===== src/rtl/bsg_transpose_stream_pkg.sv =====
`default_nettype none
// ============================================================================
//  Module   : bsg_transpose_stream_pkg
//  Purpose  : Shared helpers for the streaming transposer (counter sizing).
//  Ports    : none (package)
//  Revision : 1.0 - initial release
// ============================================================================
package bsg_transpose_stream_pkg;

    // Width of a counter that spans 0..n-1. It never drops below one bit,
    // so that a dimension of 1 still yields a legal (constant-zero) counter.
    function automatic int safe_clog2(input int n);
        return (n > 1) ? $clog2(n) : 1;
    endfunction

endpackage
`default_nettype wire


===== src/rtl/bsg_transpose_stream_bank.sv =====
`default_nettype none
// ============================================================================
//  Module   : bsg_transpose_stream_bank
//  Purpose  : One els_p x width_p element store. A full row is written per
//             cycle and a full column is read combinationally.
//  Ports    : clk_i   - clock
//             we_i    - row write enable
//             row_i   - row index being written
//             data_i  - row data, element y at [y*type_width_p +: type_width_p]
//             col_i   - column index being read
//             data_o  - column data, element x = row x of the selected column
//  Revision : 1.0 - initial release
// ============================================================================
module bsg_transpose_stream_bank
    import bsg_transpose_stream_pkg::*;
#(
    parameter int width_p      = 1,
    parameter int els_p        = 1,
    parameter int type_width_p = 1,
    localparam int c_ROW_W     = safe_clog2(els_p),
    localparam int c_COL_W     = safe_clog2(width_p)
) (
    input  logic                            clk_i,
    input  logic                            we_i,
    input  logic [c_ROW_W-1:0]              row_i,
    input  logic [width_p*type_width_p-1:0] data_i,
    input  logic [c_COL_W-1:0]              col_i,
    output logic [els_p*type_width_p-1:0]   data_o
);

    // Storage carries no reset: the full flags in the parent decide when
    // its contents are meaningful.
    logic [width_p*type_width_p-1:0] r_mem [els_p];

    always_ff @(posedge clk_i) begin
        if (we_i) begin
            r_mem[row_i] <= data_i;
        end
    end

    // Column read: element x of the output is element col_i of row x.
    for (genvar x = 0; x < els_p; x++) begin : g_col
        assign data_o[x*type_width_p +: type_width_p] =
            r_mem[x][col_i*type_width_p +: type_width_p];
    end

endmodule
`default_nettype wire


===== src/rtl/bsg_transpose_stream.sv =====
`default_nettype none
// ============================================================================
//  Module   : bsg_transpose_stream
//  Purpose  : Streaming ready/valid matrix transposer. Takes els_p rows of
//             width_p elements (one row per beat) and emits width_p columns
//             of els_p elements (one column per beat). Optional ping-pong
//             banking lets a fill and a drain proceed concurrently.
//  Ports    : clk_i       - clock
//             reset_n_i   - synchronous active-low reset
//             v_i         - input row valid
//             data_i      - input row
//             ready_and_o - input row accepted when v_i & ready_and_o
//             v_o         - output column valid
//             data_o      - output column
//             ready_and_i - output column consumed when v_o & ready_and_i
//  Revision : 1.0 - initial release
// ============================================================================
module bsg_transpose_stream
    import bsg_transpose_stream_pkg::*;
#(
    parameter int width_p         = 1,   // elements per input row
    parameter int els_p           = 1,   // rows per matrix
    parameter int type_width_p    = 1,
    parameter int double_buffer_p = 1
) (
    input  logic                            clk_i,
    input  logic                            reset_n_i,
    input  logic                            v_i,
    input  logic [width_p*type_width_p-1:0] data_i,
    output logic                            ready_and_o,
    output logic                            v_o,
    output logic [els_p*type_width_p-1:0]   data_o,
    input  logic                            ready_and_i
);

    localparam int c_NB    = (double_buffer_p != 0) ? 2 : 1;
    localparam int c_ROW_W = safe_clog2(els_p);
    localparam int c_COL_W = safe_clog2(width_p);
    localparam logic [c_ROW_W-1:0] c_ROW_LAST = c_ROW_W'(els_p - 1);
    localparam logic [c_COL_W-1:0] c_COL_LAST = c_COL_W'(width_p - 1);

    logic [c_ROW_W-1:0] r_wr_row;
    logic [c_COL_W-1:0] r_rd_col;
    logic               r_wr_bank;
    logic               r_rd_bank;
    // Always two flag bits; in single-bank mode the pointers stay at 0 and
    // bit 1 is never set.
    logic [1:0]         r_full;

    logic               w_accept;
    logic               w_consume;
    logic [c_NB-1:0]    w_we;
    logic [els_p*type_width_p-1:0] w_bank_data [2];

    assign ready_and_o = reset_n_i & ~r_full[r_wr_bank];
    assign v_o         = r_full[r_rd_bank];
    assign w_accept    = v_i & ready_and_o;
    assign w_consume   = v_o & ready_and_i;

    for (genvar b = 0; b < c_NB; b++) begin : g_bank
        assign w_we[b] = w_accept & (r_wr_bank == 1'(b));

        bsg_transpose_stream_bank #(
            .width_p      (width_p),
            .els_p        (els_p),
            .type_width_p (type_width_p)
        ) u_bank (
            .clk_i  (clk_i),
            .we_i   (w_we[b]),
            .row_i  (r_wr_row),
            .data_i (data_i),
            .col_i  (r_rd_col),
            .data_o (w_bank_data[b])
        );
    end

    // Single-bank mode: alias the second mux input so the output select
    // stays uniform.
    if (c_NB == 1) begin : g_single
        assign w_bank_data[1] = w_bank_data[0];
    end

    assign data_o = w_bank_data[r_rd_bank];

    // Accept only targets an empty bank and consume only a full one, so the
    // two flag updates below always land on different bits.
    always_ff @(posedge clk_i) begin
        if (!reset_n_i) begin
            r_wr_row  <= '0;
            r_rd_col  <= '0;
            r_wr_bank <= 1'b0;
            r_rd_bank <= 1'b0;
            r_full    <= 2'b00;
        end else begin
            if (w_accept) begin
                if (r_wr_row == c_ROW_LAST) begin
                    r_wr_row          <= '0;
                    r_full[r_wr_bank] <= 1'b1;
                    if (c_NB == 2) begin
                        r_wr_bank <= ~r_wr_bank;
                    end
                end else begin
                    r_wr_row <= r_wr_row + 1'b1;
                end
            end
            if (w_consume) begin
                if (r_rd_col == c_COL_LAST) begin
                    r_rd_col          <= '0;
                    r_full[r_rd_bank] <= 1'b0;
                    if (c_NB == 2) begin
                        r_rd_bank <= ~r_rd_bank;
                    end
                end else begin
                    r_rd_col <= r_rd_col + 1'b1;
                end
            end
        end
    end

`ifndef SYNTHESIS
    always @(posedge clk_i) begin
        if (reset_n_i) begin
            assert (!$isunknown(v_i))
                else $error("bsg_transpose_stream: v_i is X/Z");
            assert (!$isunknown(ready_and_i))
                else $error("bsg_transpose_stream: ready_and_i is X/Z");
            assert (!(w_consume && !v_o))
                else $error("bsg_transpose_stream: consume without v_o");
        end
    end
`endif

endmodule
`default_nettype wire

===== config.mk =====
export PLATFORM = asap7
export DESIGN_NAME = bsg_transpose_stream
export DESIGN_NICKNAME = d
export VERILOG_FILES = /design/src/rtl/bsg_transpose_stream_pkg.sv /design/src/rtl/bsg_transpose_stream_bank.sv /design/src/rtl/bsg_transpose_stream.sv
export SDC_FILE = /design/constraint.sdc
export NUM_CORES = 1
export LEC_CHECK = 0
export BUFFER_PORTS_ARGS = -buffer_cell BUFx2_ASAP7_75t_R
export CORE_AREA = 2 2 6.1 6.3
export CORNER = TC
export CTS_CLUSTER_SIZE = 8
export DETAILED_ROUTE_END_ITERATION = 7
export DIE_AREA = 0 0 8.1 8.3
export PLACE_DENSITY = 0.57
export SLEW_MARGIN = 20
export SYNTH_ARGS = -nofsm -noshare
export SYNTH_HDL_FRONTEND = slang
export SYNTH_SLANG_ARGS = --single-unit

===== constraint.sdc =====
# times in ps, capacitances in fF
create_clock -name clk_i -period 150 [get_ports clk_i]
set_input_delay 15 -clock clk_i [delete_from_list [all_inputs] [get_ports clk_i]]
set_output_delay 15 -clock clk_i [all_outputs]
set_load 5 [all_outputs]

==> results.toml <==
[floorplanning]
fp.dieW_um = 8.10
die_y_um = 8.30
rows = 15
io_pins = 8
initial_core_util_pct = 26.2
die_area_um2 = 67.2
design.core.area_um2 = 16.2

[routing]
avgRoutedWirePerCell_um = 1.09
m2_length_um = 29
vias = 376
drt_wl_total_um = 89
route.m4.wl_um = 5
drtIter0Drc = 0
routed-wl-m3_um = 43
drtPass1Iterations = 1
viasPerCell = 4.59
final_antenna_net_count = 0
route.detailed.drc = 0

[critical_path]
critPathLaunchType = "flop"
worstSetupEndpointType = "output pin"
crit_buf_inv = 1
max_stage_delay_ps = 60
path_max_fanout = 4
worst-endpoint-arrival_ps = 187
crit_path_cell_trace = "AND2x2 > AO21x1 > AND2x4 > BUFx6f"
required_ps = 135
worst_path_max_delay_cell = "DFFHQNx1"
worst_path_dominant_cell_family = "flip-flops"
path_class = "flop to output pin"

[clocking]
htree_num_levels = 1
cts_sinks = 6
root_buffer = "BUFx2"
path_clk_slew_ps = 12
clockBufferDepth = 2
hold_buffers = 0
cts_buffers = 3
cts_tree = "built"
worstSkewPairLatency_ps = 36

[yosys]
seq_area_frac_synth_pct = 41.2
synth_area_leaders = "DFFHQNx1, OA21x2, AND2x2, AO21x1, INVx1"
netlist_top_cells_count = "DFFHQNx1, INVx1"
yosys_warnings = 1
synth.avg_cell_area_um2 = 0.121
yosysTopAreaCellShare_pct = 41.2
syn-instance-count = 35
synthArstFlopShare_pct = 0
synth_area_um2 = 4.24
syn_nets = 40
yosysTopAreaCell = "DFFHQNx1"
ys_seq_elements = 6
netlist-cell-type-count = 14
ys.flop_type = "DFFHQNx1"

[pwr]
leakage_uw = 0.00627
power.density_nw_per_um2 = 22300
peakVddDrop_mv = 3.93

[run]
maxCapViolations = 0

[timing]
grt_setup_unrepaired = "yes"
fin_skew_ps = 1.69
finalSetupViolCount = 8
tns_ps = -183
hold_viol = 0
fmax_mhz = 4960
timing.final.crit_share_pct = 134
fin_ws_ps = -51.5
post-route-min-period_ps = 202
hold_slack_ps = 6.45
worst-slew-pin-transition_ps = 55.4
finalMaxSlewViolations = 0
relSlewSlack_pct = 82.7

[place]
dp_cells = 74
dp.final_hpwl_um = 66.7
gp_congestion = 0.465
portBuffers = 7

[final_layout]
multi_input_area_um2 = 2.29
instances_no_fill = 82
drive_gt1_share_pct = 55.8
seqCellArea_um2 = 1.75
diodes = 0
area_growth_pct = 60.5
nNetsFinal = 59
nFillCells = 87

[global_routing]
grt_max_degree = 9
track_usage_pct = 1.75
grt_pass1_wl_um = 147
grt_pass1_vias = 390
overflow = 0

[outcome]
failed_checks = "negative setup slack"
status = "finished with violations"

[min_path]
min_path_type = "input pin to flop"
logic make-up after synthesis:
logic type	synth area share, %
AOI/OAI and AO/OA	24.1
buffers and inverters	6.19
DFF	41.2
and+or+nand+nor	28.5
per-layer routing:
| layer | vias up | GRT usage (%) | part of all wire (%) |
|---|---|---|---|
| M1 | 154 | - | - |
| M7 | - | 0 | 0 |
| M3 | 17 | 3.34 | 48 |
| M4 | 10 | 0.540 | 5.6 |
| M5 | 0 | 2.12 | 12 |
| M6 | 0 | 0 | 0 |
| M2 | 195 | 2.75 | 33 |
state kept, by name, summed over array words and instances, names as in the netlist:
| name | cells |
|---|---|
| r_wr_bank | 1 |
| g_bank.u_bank.r_mem | 2 |
| r_full | 2 |
| r_rd_bank | 1 |
area by class of cell:
type / instances / area share [%]
multi-input cells: 23 / 33.6
flip-flops and latches: 6 / 25.7
repair buffers: 14 / 20.6
well taps: 30 / 12.8
inverters: 6 / 4.07
clock buffers: 3 / 3.21
report_power, final:
| part | internal (µW) | switching (µW) | leakage [µW] | total (µW) |
|---|---|---|---|---|
| registers | 58.0 | 4.49 | 0.00135 | 62.5 |
| logic | 30.6 | 22.0 | 0.00471 | 52.6 |
| clock network | 20.3 | 16.6 | 0.000205 | 36.8 |
through the flow:
step                setup WS (ps)  utilization (%)  power, µW  instance area, µm²
floorplan                   -9.49                -       94.9                4.30
global placement            -21.9             36.2        106                5.86
detailed placement          -23.0             36.2        106                5.86
CTS                         -51.2             41.5        153                6.72
global route                -57.8             42.1        157                6.81
finish                      -51.5             42.1        152                6.81
path summary, 6_finish.rpt:
path / from / end / slack (ps) / depth (start not counted)
hold / removal: data_i / g_bank[0].u_bank.r_mem[0] / 6 / 2
setup reg to reg: r_full[0] / r_full[0] / -18 / 4
setup / recovery: r_wr_bank / ready_and_o / -52 / 4
hold reg to reg: g_bank[1].u_bank.r_mem[0] / g_bank[1].u_bank.r_mem[0] / 68 / 2
placed cells by master, fill, tap and decap left out:
| cell | n |
|---|---|
| NAND2x1 | 3 |
| BUFx3 | 6 |
| INVx1 | 5 |
| AO21x2 | 1 |
| AND2x2 | 2 |
| AO21x1 | 3 |
| OR4x1 | 1 |
| INVx2 | 1 |
| NOR2x1 | 1 |
| AND4x2 | 2 |
| OA21x2 | 3 |
| BUFx6f | 4 |
| AND2x4 | 1 |
| OA211x2 | 2 |
| AOI21x1 | 1 |
| OR3x1 | 2 |
| DFFHQNx1 | 6 |
| BUFx2 | 7 |
| AND3x1 | 1 |
repair_timing:
action / CTS / global route
resized for setup: 11 / 1
endpoints found under the setup margin: 7 / 9
setup buffers: 4 / 3
pin swaps: 5 / 4
Note: power is estimated with default switching activity, not from simulation.
